`src/rtl/img_pkg.sv`:
```
// Shared pixel types and frame-engine state encoding for the grayscale path.
package img_pkg;
  localparam int PIX_W = 12;

  typedef logic [11:0] rgb444_t;
  typedef logic [3:0]  gray4_t;

  typedef enum logic [1:0] {IDLE, RUN, DRAIN, DONE} gfe_state_t;

  // Displayable gray: the same nibble on all three channels.
  function automatic rgb444_t gray_pix(input gray4_t g);
    return {g, g, g};
  endfunction
endpackage

```
`src/rtl/rgb2gray.sv`:
```
// Combinational RGB444 to 4-bit luma: (5R + 9G + 2B) >> 4.
module rgb2gray
  import img_pkg::*;
(
  input  rgb444_t rgb_in,
  output gray4_t  gray_out
);
  logic [7:0] sum;

  // Weights total 16, so the sum peaks at 240 and fits 8 bits.
  always_comb begin
    sum = {4'b0, rgb_in[11:8]} * 8'd5
        + {4'b0, rgb_in[7:4]}  * 8'd9
        + {4'b0, rgb_in[3:0]}  * 8'd2;
    gray_out = gray4_t'(sum >> 4);
  end
endmodule

```
`src/rtl/gray_frame_engine.sv`:
```
// Streams a frame through rgb2gray: read issued in cycle t is written back in t+2.
// Stall only holds new read issue; pixels already in the pipeline always complete.
module gray_frame_engine
  import img_pkg::*;
#(
  parameter int IMG_W = 128,
  parameter int IMG_H = 96,
  parameter int AW    = 14
) (
  input  logic          clk,
  input  logic          rst_n,
  input  logic          start,
  input  logic [AW-1:0] src_base,
  input  logic [AW-1:0] dst_base,
  input  logic          stall,
  output logic          busy,
  output logic          done,
  output logic          rd_en,
  output logic [AW-1:0] rd_addr,
  input  logic [11:0]   rd_data,
  output logic          wr_en,
  output logic [AW-1:0] wr_addr,
  output logic [11:0]   wr_data
);
  localparam int NPIX = IMG_W * IMG_H;
  localparam logic [AW:0] NPIX_C = (AW+1)'(NPIX);
  localparam logic [AW:0] LAST_C = (AW+1)'(NPIX - 1);

  gfe_state_t    state;
  logic [AW-1:0] src_q, dst_q;
  logic [AW:0]   rd_cnt, wr_cnt;
  logic          s1_vld;
  gray4_t        gray;

  rgb2gray u_rgb2gray (
    .rgb_in   (rd_data),
    .gray_out (gray)
  );

  assign rd_en   = (state == RUN) && !stall;
  assign rd_addr = src_q + rd_cnt[AW-1:0];

  always_ff @(posedge clk or negedge rst_n) begin
    if (!rst_n) begin
      state   <= IDLE;
      src_q   <= '0;
      dst_q   <= '0;
      rd_cnt  <= '0;
      wr_cnt  <= '0;
      s1_vld  <= 1'b0;
      busy    <= 1'b0;
      done    <= 1'b0;
      wr_en   <= 1'b0;
      wr_addr <= '0;
      wr_data <= '0;
    end else begin
      // Fixed two-stage pipeline, independent of stall.
      s1_vld <= rd_en;
      wr_en  <= s1_vld;
      if (s1_vld) begin
        wr_data <= gray_pix(gray);
        wr_addr <= dst_q + wr_cnt[AW-1:0];
        wr_cnt  <= wr_cnt + 1'b1;
      end
      done <= 1'b0;

      case (state)
        IDLE: if (start) begin
          src_q  <= src_base;
          dst_q  <= dst_base;
          rd_cnt <= '0;
          wr_cnt <= '0;
          busy   <= 1'b1;
          state  <= RUN;
        end
        RUN: if (rd_en) begin
          rd_cnt <= rd_cnt + 1'b1;
          if (rd_cnt == LAST_C) state <= DRAIN;
        end
        // wr_cnt already counts the write on the bus this cycle.
        DRAIN: if (wr_en && wr_cnt == NPIX_C) begin
          done  <= 1'b1;
          busy  <= 1'b0;
          state <= DONE;
        end
        DONE:    state <= IDLE;
        default: state <= IDLE;
      endcase
    end
  end
endmodule
```
`config.mk`:
```
export PLATFORM = asap7
export DESIGN_NAME = gray_frame_engine
export DESIGN_NICKNAME = d
export VERILOG_FILES = /design/src/rtl/img_pkg.sv /design/src/rtl/rgb2gray.sv /design/src/rtl/gray_frame_engine.sv
export SDC_FILE = /design/constraint.sdc
export NUM_CORES = 1
export LEC_CHECK = 0
export BUFFER_PORTS_ARGS = -buffer_cell BUFx2_ASAP7_75t_R
export CAP_MARGIN = 20
export CORE_ASPECT_RATIO = 1.4
export CORE_UTILIZATION = 55
export CORNER = BC
export CTS_BUF_LIST = BUFx16f_ASAP7_75t_R
export DETAILED_ROUTE_END_ITERATION = 16
export PLACE_DENSITY = 0.86
export SYNTH_ARGS = -nofsm -noshare
export SYNTH_HDL_FRONTEND = slang
export SYNTH_SLANG_ARGS = --single-unit
```
`constraint.sdc`:
```
# times in ps, capacitances in fF
create_clock -name clk -period 426 [get_ports clk]
set_input_delay 63.9 -clock clk [delete_from_list [all_inputs] [get_ports clk]]
set_output_delay 63.9 -clock clk [all_outputs]
set_load 2 [all_outputs]
```
## Word-level counts from Yosys, hierarchy flattened

Index checks and enable logic that the tools add are counted.

| word-level totals | value |
|---|---|
| output and inout port bits | 44 |
| logic and storage cells | 54 |
| bits of input ports | 44 |
| register bits after elaboration | 90 |

| operators by class | value |
|---|---|
| add/sub/neg operators | 6 |
| muxes and demuxes | 16 |
| reductions and logical operators | 10 |
| eq/ne operators | 9 |
| $mul | 2 |

Operators by type and width:

| operator | number |
|---|---|
| 15-bit 2-to-1 mux | 5 |
| 15-bit by 1-bit adder with 15-bit output, second input constant | 2 |
| 15-bit by 14-bit equality test with 1-bit output, second input constant | 2 |
| 15-bit case mux with 2 select lines | 1 |
| 14-bit adder | 2 |
| 7-bit by 8-bit adder with 8-bit output | 1 |
| 8-bit by 5-bit adder with 8-bit output | 1 |
| 4-bit by 4-bit multiplier with 8-bit output, second input constant | 1 |
| 2-bit 2-to-1 mux | 4 |
| 2-bit case mux with 4 select lines | 1 |
| 4-bit by 3-bit multiplier with 7-bit output, second input constant | 1 |
| 2-bit != test, second input constant | 3 |
| 3-bit AND reduction | 2 |
| 2-bit equality test, second input constant | 2 |
| 1-bit 2-to-1 mux | 4 |
| 4-bit AND reduction | 1 |
| 2-bit nonzero test | 2 |
| 2-bit by 1-bit equality test with 1-bit output, second input constant | 1 |
| 1-bit logical AND | 2 |
| 2-bit logical NOT | 1 |
| 2-bit by 1-bit != test with 1-bit output, second input constant | 1 |
| 1-bit case mux with 2 select lines | 1 |
| 2-bit AND reduction | 1 |
| 1-bit logical NOT | 1 |

## Logic depth before layout (Yosys ltp)

Gate-level depths: netlist (run 1).

| logic depth | value |
|---|---|
| word-level depth | 4 |
| depth in mapped cells | 11 |
| depth with buffers taken out | 10 |

## Modules after synthesis

From an unflattened synthesis (run 1), not the netlist that was laid out.

| second synthesis, totals | value |
|---|---|
| cells, all modules | 596 |
| area, all modules | 83.966 µm² |

Modules (own cells, without submodules):

| module | cells each | times used | sequential area each (µm²) | area an instance (µm²) |
|---|---|---|---|---|
| gray_frame_engine | 550 | 1 | 31.085 | 77.974 |
| rgb2gray | 46 | 1 | 0.000 | 5.992 |

## Least setup slack after synthesis (run 1)

No wires, ideal clock.

| timing | value |
|---|---|
| kind | register to output |
| start point | reg rd_cnt[1] |
| end point | out rd_addr[10] |
| cell stages (with the launch flop) | 11 |
| data required time | 362.1 ps |
| path buffers | 0 |
| data arrival time | 262.5 ps |
| slack | 99.6 ps |
| cells stage by stage | DFFASRHQNx1 > OA22x2 > OA21x2 > NOR2x1 > FAx1 > MAJx2 > OA221x2 > OR3x1 > MAJx2 > AO21x1 > XNOR2x2 |

| on the way | value |
|---|---|
| word-level cells in the longest chain between the ends | 1 |

RTL lines:

| item | RTL line | source |
|---|---|---|
| from (decl) | gray_frame_engine.sv:31 | `logic [AW:0] rd_cnt, wr_cnt;` |
| from (signal assigned) | gray_frame_engine.sv:77 | `rd_cnt <= rd_cnt + 1'b1;` |
| 14-bit adder | gray_frame_engine.sv:41 | `assign rd_addr = src_q + rd_cnt[AW-1:0];` |
| to (decl) | gray_frame_engine.sv:19 | `output logic [AW-1:0] rd_addr,` |

No other way between the ends.

## Worst setup path after layout (run 1)

| timing | value |
|---|---|
| start point | reg rd_cnt[0] |
| end point | out rd_addr[10] |

Same word-level chain as after synthesis.

==> results_dict.tcl, run 1 <==
set metrics [dict create \
    crit_slowest_cell "DFFASRHQNx1" \
    io_pins 88 \
    tritoncts "done" \
    fmax_ghz 2.54 \
    crit_fanout 8 \
    slew_viol_final 0 \
    avgSynthCellArea_um2 0.144 \
    syn_inst 550 \
    vias 5207 \
    drive_gt1_share_pct 39.1 \
    start_util_pct 55.9 \
    cts_made_buffers 9 \
    viasPerCell 6.48 \
    finalSetupTns_ps 0 \
    cts_resized 0 \
    cp.required_ps 362 \
    cellPowerDensity_mw_per_mm2 14900 \
    r2r_cells 10 \
    hpwlAfterDp_um 1110 \
    setup_viol 0 \
    grt-ovfl-total 0 \
    worstMarginPinSlew_ps 187 \
    drc 0 \
    m4WireLength_um 120 \
    drt-m2-wl_um 443 \
    h-tree-depth 3 \
    dieWidth_um 12.1 \
    yosysMostFrequentCell "DFFASRHQNx1" \
    wl_um 1420 \
    die_area_um2 197 \
    synth_area_leader_cell "DFFASRHQNx1" \
    min_path_type "in -> reg" \
    async_flop_share_pct 100 \
    synth_flop_cell "DFFASRHQNx1" \
    grt.total_usage_pct 9.17 \
    whs_ps 36.2 \
    fin_skew_ps 6.11 \
    ys_top_cells_by_area "DFFASRHQNx1, XNOR2x2, AO21x1" \
    clockBufferDepth 2 \
    critPathMaxStageDelay_ps 61 \
    drtAntennaViolNets 0 \
    maxCapViolations 0 \
    core_um2 142 \
    min_period_ps 394 \
    fp.dieH_um 16.2 \
    critical_path.startpoint_type "flop" \
    worst_setup_path_end_kind "output pin" \
    rsz0062_at_grt "false" \
    cts_setup_buffers 0 \
    arrival_ps 331 \
    final_hold_viol_count 0 \
    ys_seq_elements 82 \
    io_buffers 87 \
    yosysWarnings 1 \
    wl_m3_um 798 \
    cts_hold_buf 0 \
    gp_congestion 0.551 \
    syn_area_um2 79.2 \
    nets 751 \
    period_share_pct 92.6 \
    area_delta_synth_final_pct 17.7 \
    cts-root-buf "BUFx16f" \
    seq_area_frac_synth_pct 39.2 \
    grt_max_degree 57 \
    insertion_delay_ps 40 \
    yosys-top-cells-count "DFFASRHQNx1, AO21x1, INVx1" \
    hold-path-cell-count 2 \
    drt_iter0_drc 111 \
    crit_chain "OA22x2 -> OA21x2 -> NOR2x1 -> FAx1 -> MAJx2 -> OA221x2 -> OR3x1 -> MAJx2 -> AO21x1 -> XNOR2x2 -> BUFx2" \
    cp_common_cell "MAJx2" \
    first_global_vias 5239 \
    grt_pass1_wl_um 2370 \
    first_pass_iters 4 \
    synth_top_area_share_pct 39.2 \
    leakage_nw 55.0 \
    wire_per_inst_um 1.77 \
    max_slew_margin_pct 41.7 \
    status "completed" \
    rows 52 \
    path_clk_slew_ps 12 \
    ir_drop_uv 9770 \
    critical_path_class "reg -> out" \
    clkSinkCount 82 \
    antenna_cells 0 \
    synth.distinct_cells 33 \
]
logic make-up after synthesis:
family | Yosys count | synth area share (%)
AO/OA/AOI/OAI | 111 | 15.2
XOR/XNOR | 64 | 13.0
adder cells (fa/ha/maj) | 34 | 6.74
buffers and inverters | 82 | 5.94
flip-flops | 82 | 39.2
other | 1 | 0.0552
AND/OR/NAND/NOR | 176 | 19.8
through the flow:
step                std cells  util, %  power, W  setup WS, ps  instance area (µm²)
floorplan                 631        -  0.000949          99.6                 82.8
global placement          788     63.3   0.00105          78.6                 89.7
detailed placement        788     63.3   0.00106          74.8                 89.7
CTS                       804     65.8   0.00140          31.2                 93.2
global route              804     65.8   0.00143          24.3                 93.2
finish                    804     65.8   0.00139          31.6                 93.2
layer usage:
layer | vias up | part of all wire (%) | track usage [%]
M6 | 0 | 0 | 0
M1 | 1986 | - | -
M7 | - | 0 | 0
M2 | 2908 | 31 | 17.3
M4 | 52 | 8.4 | 2.88
M3 | 261 | 56 | 20.8
M5 | 0 | 4.4 | 3.49
cell usage in the layout, fill, tap and decap left out, types with 5 or more instances in the layout:
cell type / Yosys / routed
AND2x2: 30 / 30
MAJx2: 22 / 22
AND3x1: 24 / 24
XOR2x2: 24 / 24
OR3x1: 16 / 16
BUFx2: 37 / 87
DFFASRHQNx1: 82 / 82
OR4x1: 6 / 6
FAx1: 12 / 12
OAI21x1: 14 / 14
OA211x2: 5 / 5
TIEHIx1: 1 / 82
BUFx16f: 0 / 9
INVx1: 44 / 44
OR2x2: 20 / 20
AO21x1: 51 / 51
XNOR2x2: 40 / 40
AOI21x1: 6 / 6
NAND2x1: 31 / 31
OA21x2: 18 / 18
NOR2x1: 40 / 40
path summary, 6_finish.rpt:
path	from	end	slack (ps)
max reg2reg	wr_cnt[0]	wr_addr[11]	129
max	rd_cnt[0]	rd_addr[10]	32
min in group asynchronous	rst_n	wr_addr[2]	64
max in group asynchronous	rst_n	rd_cnt[1]	266
min reg2reg	wr_data[7]	wr_data[7]	39
min	dst_base[13]	dst_q[13]	36
critical path, delay by kind of cell (launching register included):
kind	cells	cell delay [ps]
compound gates	4	89
xor+xnor	1	20
fa+ha+maj	3	69
buf+inv	1	15
flops	1	61
simple gates	2	35
power breakdown:
group          internal (W)  switching (W)
registers          0.000326      0.0000763
clock network      0.000202       0.000136
logic              0.000373       0.000277
total              0.000900       0.000490
final cells by class:
type / instances / area, µm²
fillers: 692 / 48.6
multi-input cells: 385 / 43.4
flip-flops and latches: 82 / 31.1
repair buffers: 91 / 6.69
tie cells: 82 / 3.59
well taps: 104 / 3.03
clock buffers: 9 / 2.89
inverters: 44 / 1.92
clock inverters: 7 / 0.627
registers in the layout, summed over array words and instances (netlist names):
signal   count
wr_addr     14
wr_cnt      15
wr_en        1
s1_vld       1
src_q       14
busy         1
done         1
wr_data      4
rd_cnt      15
state        2
dst_q       14
No activity file was read; power rests on OpenSTA's default activity.
==> inputs of run 2 (changes only) <==
Settings changed: MAX_ROUTING_LAYER set to M5.
==> run 2 against run 1 <==
Net effect:
- via count up 0.15%
- first-iteration DRC count down 17%
- cell count down 0.25%
- setup slack worse by 0.31 ps
- combinational power about the same
- critical path depth unchanged
- final area down 0.25%
- sequential share of layout area up 0.084 points
- die area unchanged
- non-clock buffer count down 1
- global-route usage up 2.6 points
- largest cell class unchanged
- highest routed layer unchanged
==> results_dict.tcl, run 2 (synthesized netlist as in run 1, its figures left out) <==
set metrics [dict create \
    status "completed" \
    drt_iter0_drc 92 \
    cp_common_cell "MAJx2" \
    ir_drop_uv 6290 \
    start_util_pct 55.9 \
    area_delta_synth_final_pct 17.4 \
    worst_setup_path_end_kind "output pin" \
    rrSetupSlack_ps 133 \
    r2r_end "wr_addr[11]" \
    whs_ps 37.9 \
    fmax_ghz 2.53 \
    cts_hold_buf 0 \
    grt_pass1_wl_um 2330 \
    grt.total_usage_pct 11.7 \
    hpwlAfterDp_um 1110 \
    dieWidth_um 12.1 \
    leakage_nw 54.8 \
    critical_path_class "reg -> out" \
    seq_area_um2 31.1 \
    rsz0062_at_grt "false" \
    use_m4_pct 2.14 \
    num-fill-cells 712 \
    maxCapViolations 0 \
    finalNonFillerCells 802 \
    io_buffers 87 \
    min_from "src_base[5]" \
    hold-path-cell-count 2 \
    viasPerCell 6.50 \
    tritoncts "done" \
    cts_setup_buffers 0 \
    placed_cells 787 \
    wl_m3_um 788 \
    layout_commonest_cell "BUFx2" \
    arrival_ps 331 \
    drc 0 \
    drive_gt1_share_pct 38.8 \
    crit_fanout 8 \
    r2r_cells 10 \
    grt-ovfl-total 0 \
    critPathMaxStageDelay_ps 61 \
    gp_congestion 0.590 \
    first_pass_iters 3 \
    cts-root-buf "BUFx16f" \
    crit_chain "OA22x2 -> OA21x2 -> NOR2x1 -> FAx1 -> MAJx2 -> OA221x2 -> OR3x1 -> MAJx2 -> AO21x1 -> XNOR2x2 -> BUFx2" \
    wire_per_inst_um 1.76 \
    first_global_vias 5187 \
    antenna_cells 0 \
    hold_path_end "src_q[5]" \
    clkSinkCount 82 \
    vias 5215 \
    cts_resized 0 \
    setup_viol 0 \
    cellPowerDensity_mw_per_mm2 14800 \
    drt-m2-wl_um 463 \
    global_route.usage.m3_pct 20.6 \
    io_pins 88 \
    grt_max_degree 57 \
    worstMarginPinSlew_ps 184 \
    insertion_delay_ps 39 \
    wl_um 1420 \
    core_um2 142 \
    fin_skew_ps 3.26 \
    final_hold_viol_count 0 \
    clockBufferDepth 2 \
    layout_common_cells "BUFx2, DFFASRHQNx1, TIEHIx1" \
    drtAntennaViolNets 0 \
    cp.required_ps 362 \
    h-tree-depth 3 \
    multi_input_area_um2 43.4 \
    post-route-util_pct 65.6 \
    reg.largest.list "rd_cnt: 15 flops, wr_cnt: 15 flops" \
    nets 750 \
    slew_viol_final 0 \
    period_share_pct 92.7 \
    max_slew_margin_pct 42.5 \
    finalSetupTns_ps 0 \
    path_clk_slew_ps 9 \
    die_area_um2 197 \
    min_path_type "in -> reg" \
    rr_startpoint "wr_cnt[0]" \
    use_m2_pct 17.4 \
    cts_made_buffers 9 \
    critical_path.startpoint_type "flop" \
    grt.busiest_layer "M3" \
    min_period_ps 395 \
    power_w 0.00137 \
    m4WireLength_um 98 \
    crit_slowest_cell "DFFASRHQNx1" \
    fp.dieH_um 16.2 \
    rows 52 \
]
-- run 2: how the worst max path moves through the flow --
| stage | start | to | slack, ps | depth (start not counted) |
|---|---|---|---|---|
| 2_1_floorplan | rd_cnt[1] | rd_addr[10] | 100 | 10 |
| 3_3_place_gp | rd_cnt[0] | rd_addr[10] | 78 | 11 |
| 3_5_place_dp | rd_cnt[0] | rd_addr[10] | 74 | 11 |
| 4_1_cts | rd_cnt[0] | rd_addr[10] | 32 | 11 |
| 5_1_grt | rd_cnt[0] | rd_addr[10] | 25 | 11 |
| 6_report | rd_cnt[0] | rd_addr[10] | 31 | 11 |
-- run 2: final cells by class --
type / instances / share of cell area [%]
Multi-Input combinational cell: 385 / 46.7
Sequential cell: 82 / 33.4
Timing Repair Buffer: 90 / 7.17
Tie cell: 82 / 3.86
Tap cell: 104 / 3.26
Clock buffer: 9 / 3.10
Inverter: 44 / 2.07
Clock inverter: 6 / 0.455
-- run 2: worst max-delay path: cells and delay by family, from the launching register on --
family,cells,cell delay (ps)
xor+xnor,1,21
fa+ha+maj,3,69
buf+inv,1,14
compound gates,4,90
simple gates,2,35
flops,1,61
-- run 2: power by group --
part           total, W  switching, W  internal [W]
sequential     0.000403     0.0000767      0.000326
clock          0.000322      0.000124      0.000198
combinational  0.000648      0.000276      0.000373
-- run 2: layer usage --
metal  share of wire (%)  up-vias
M2                    33     2909
M7                     0        -
M1                     -     1984
M4                   6.9       58
M5                   4.6        0
M6                     0        0
M3                    56      264
-- run 2: metrics by stage --
| step | setup slack (ps) | instance area (µm²) |
|---|---|---|
| final | 31.3 | 93.0 |
| after global routing | 25.1 | 93.0 |
| after CTS | 31.9 | 93.0 |
| after detailed placement | 74.4 | 89.7 |
| after global placement | 78.3 | 89.7 |
| after floorplan | 99.6 | 82.8 |
==> inputs of run 3 (changes only) <==
Settings changed: SYNTH_HIERARCHICAL set to 1, SYNTH_MINIMUM_KEEP_SIZE set to 0.
==> run 3 against run 2 <==
Net effect:
- synthesized area increased by 6.0%
- setup slack improved by 25 ps
- critical path depth decreased by 2
- fmax increased by 6.6%
- clock power decreased by 2%
- sequential cell count unchanged
- clock-buffer cell count unchanged
- power decreased by 44%
- hold slack improved by 0.82 ps
- utilization decreased by 0.19 points
- sequential share of layout area decreased by 1.4 points
==> results_dict.tcl, run 3 <==
set metrics [dict create \
    reg.largest.list "rd_cnt: 15 flops, wr_cnt: 15 flops" \
    hold_path_end "src_q[3]" \
    grt_pass1_wl_um 2380 \
    rows 53 \
    viasPerCell 6.52 \
    tritoncts "done" \
    cp.required_ps 362 \
    synth_area_leader_cell "DFFASRHQNx1" \
    min_from "src_base[3]" \
    nets 785 \
    hold-path-cell-count 2 \
    fmax_ghz 2.70 \
    cellPowerDensity_mw_per_mm2 7880 \
    vias 5493 \
    critPathMaxStageDelay_ps 55 \
    first_global_vias 5248 \
    post-route-util_pct 65.4 \
    core_um2 148 \
    rsz0062_at_grt "false" \
    antenna_cells 0 \
    power_w 0.000764 \
    fin_skew_ps 2.87 \
    io_buffers 87 \
    arrival_ps 306 \
    layout_commonest_cell "BUFx2" \
    r2r_end "wr_cnt[14]" \
    cts_made_buffers 9 \
    syn_inst 596 \
    critical_path.startpoint_type "flop" \
    maxCapViolations 0 \
    drt_iter0_drc 115 \
    yosys-top-cells-count "DFFASRHQNx1, AO21x1, BUFx2, INVx1, AND2x2" \
    drt-m2-wl_um 478 \
    h-tree-depth 3 \
    seq_area_frac_synth_pct 37.0 \
    synth_flop_cell "DFFASRHQNx1" \
    area_delta_synth_final_pct 15.6 \
    synth.distinct_cells 41 \
    rr_startpoint "wr_cnt[0]" \
    async_flop_share_pct 100 \
    final_hold_viol_count 0 \
    worstMarginPinSlew_ps 235 \
    finalSetupTns_ps 0 \
    avgSynthCellArea_um2 0.141 \
    ir_drop_uv 5130 \
    start_util_pct 56.6 \
    r2r_cells 6 \
    crit_buf_inv 2 \
    grt-ovfl-total 0 \
    status "completed" \
    drtAntennaViolNets 0 \
    crit_chain "INVx1 -> FAx1 -> MAJx2 -> OA221x2 -> OA222x2 -> OR3x1 -> OA211x2 -> XNOR2x2 -> BUFx2" \
    cts_resized 0 \
    first_pass_iters 4 \
    rrSetupSlack_ps 142 \
    ys_seq_elements 82 \
    layout_common_cells "BUFx2, DFFASRHQNx1, TIEHIx1" \
    yosysWarnings 33 \
    setup_viol 0 \
    ys_top_cells_by_area "DFFASRHQNx1, XNOR2x2, XOR2x2" \
    fp.dieH_um 16.6 \
    synth_top_area_share_pct 37.0 \
    drc 0 \
    die_area_um2 207 \
    min_period_ps 370 \
    wire_per_inst_um 1.71 \
    gp_congestion 0.626 \
    dieWidth_um 12.4 \
    grt_max_degree 69 \
    yosysMostFrequentCell "DFFASRHQNx1" \
    clockBufferDepth 2 \
    worst_setup_path_end_kind "output pin" \
    cts_setup_buffers 0 \
    grt.total_usage_pct 11.4 \
    cts_hold_buf 0 \
    cts-root-buf "BUFx16f" \
    wl_um 1440 \
    syn_area_um2 84.0 \
    critical_path_class "reg -> out" \
    critPathTopFamily "compound AO/OA/AOI/OAI gates" \
    min_path_type "in -> reg" \
    clkSinkCount 82 \
    hpwlAfterDp_um 1130 \
    path_clk_slew_ps 10 \
    drive_gt1_share_pct 41.3 \
    wl_m3_um 779 \
    crit_fanout 6 \
    period_share_pct 86.9 \
    leakage_nw 58.6 \
    max_slew_margin_pct 26.6 \
    slew_viol_final 0 \
    io_pins 88 \
    crit_slowest_cell "DFFASRHQNx1" \
    whs_ps 38.7 \
    m4WireLength_um 121 \
    crit_cells 9 \
    num-fill-cells 785 \
    insertion_delay_ps 38 \
]
==> run 3: changes by cell type after synthesis, moves of 6 or more <==
cell and delta:
XOR2x2 +7, BUFx2 +6, OR5x1 +6, AND2x2 +8, AND3x1 +8, OR2x2 +9
==> run 3: worst max-delay path by stage <==
stage,slack [ps],endpoint,startpoint
6_report,56,rd_addr[12],rd_cnt[1]
5_1_grt,49,rd_addr[12],rd_cnt[1]
4_1_cts,56,rd_addr[12],rd_cnt[1]
3_5_place_dp,66,wr_data[9],rd_data[7]
3_3_place_gp,73,wr_data[9],rd_data[7]
2_1_floorplan,106,wr_data[9],rd_data[9]
==> run 3: layout make-up <==
class | instances | area, µm² | share of cell area, %
tap | 106 | 3.09 | 3.19
timing repair buffer | 91 | 6.69 | 6.90
inverter | 43 | 1.88 | 1.94
tie | 82 | 3.59 | 3.70
clock buffer | 9 | 2.89 | 2.98
sequential | 82 | 31.1 | 32.0
clock inverter | 6 | 0.365 | 0.376
multi-input combinational | 423 | 47.4 | 48.9
==> run 3: cell families after synthesis <==
| family | count (synthesis) | synth area share, % |
|---|---|---|
| adder cells (fa/ha/maj) | 32 | 5.78 |
| buffers and inverters | 90 | 6.42 |
| flip-flops | 82 | 37.0 |
| other | 1 | 0.0521 |
| XOR/XNOR | 72 | 13.8 |
| AND/OR/NAND/NOR | 214 | 23.0 |
| AO/OA/AOI/OAI | 105 | 13.9 |
==> run 3: worst register-to-register path, stage by stage (launching register included) <==
cell and delay [ps]:
DFFASRHQNx1 64, OR5x1 51, OR5x1 49, OR4x1 39, OR3x1 27, XOR2x2 26, AND2x2 14
==> run 3: power breakdown <==
| part | internal (W) | total [W] | switching, W |
|---|---|---|---|
| sequential | 0.000230 | 0.000240 | 0.0000105 |
| combinational | 0.000113 | 0.000207 | 0.0000942 |
| clock | 0.000196 | 0.000317 | 0.000121 |
| total | 0.000539 | 0.000764 | 0.000226 |
==> run 3: through the flow <==
stage	std cells	instance area, µm²	setup WS (ps)
2_1_floorplan	677	87.5	106
3_3_place_gp	827	93.8	72.8
3_5_place_dp	827	93.8	65.7
4_1_cts	842	97.0	55.8
5_1_grt	842	97.0	48.6
6_report	842	97.0	55.8
==> run 3: layer usage <==
metal | vias up | global-route usage, % | share of wire, %
M7 | - | - | 0
M6 | 0 | - | 0
M4 | 56 | 2.23 | 8.4
M5 | 0 | 3.24 | 4.4
M2 | 3023 | 18.0 | 33
M3 | 281 | 18.9 | 54
M1 | 2133 | - | -
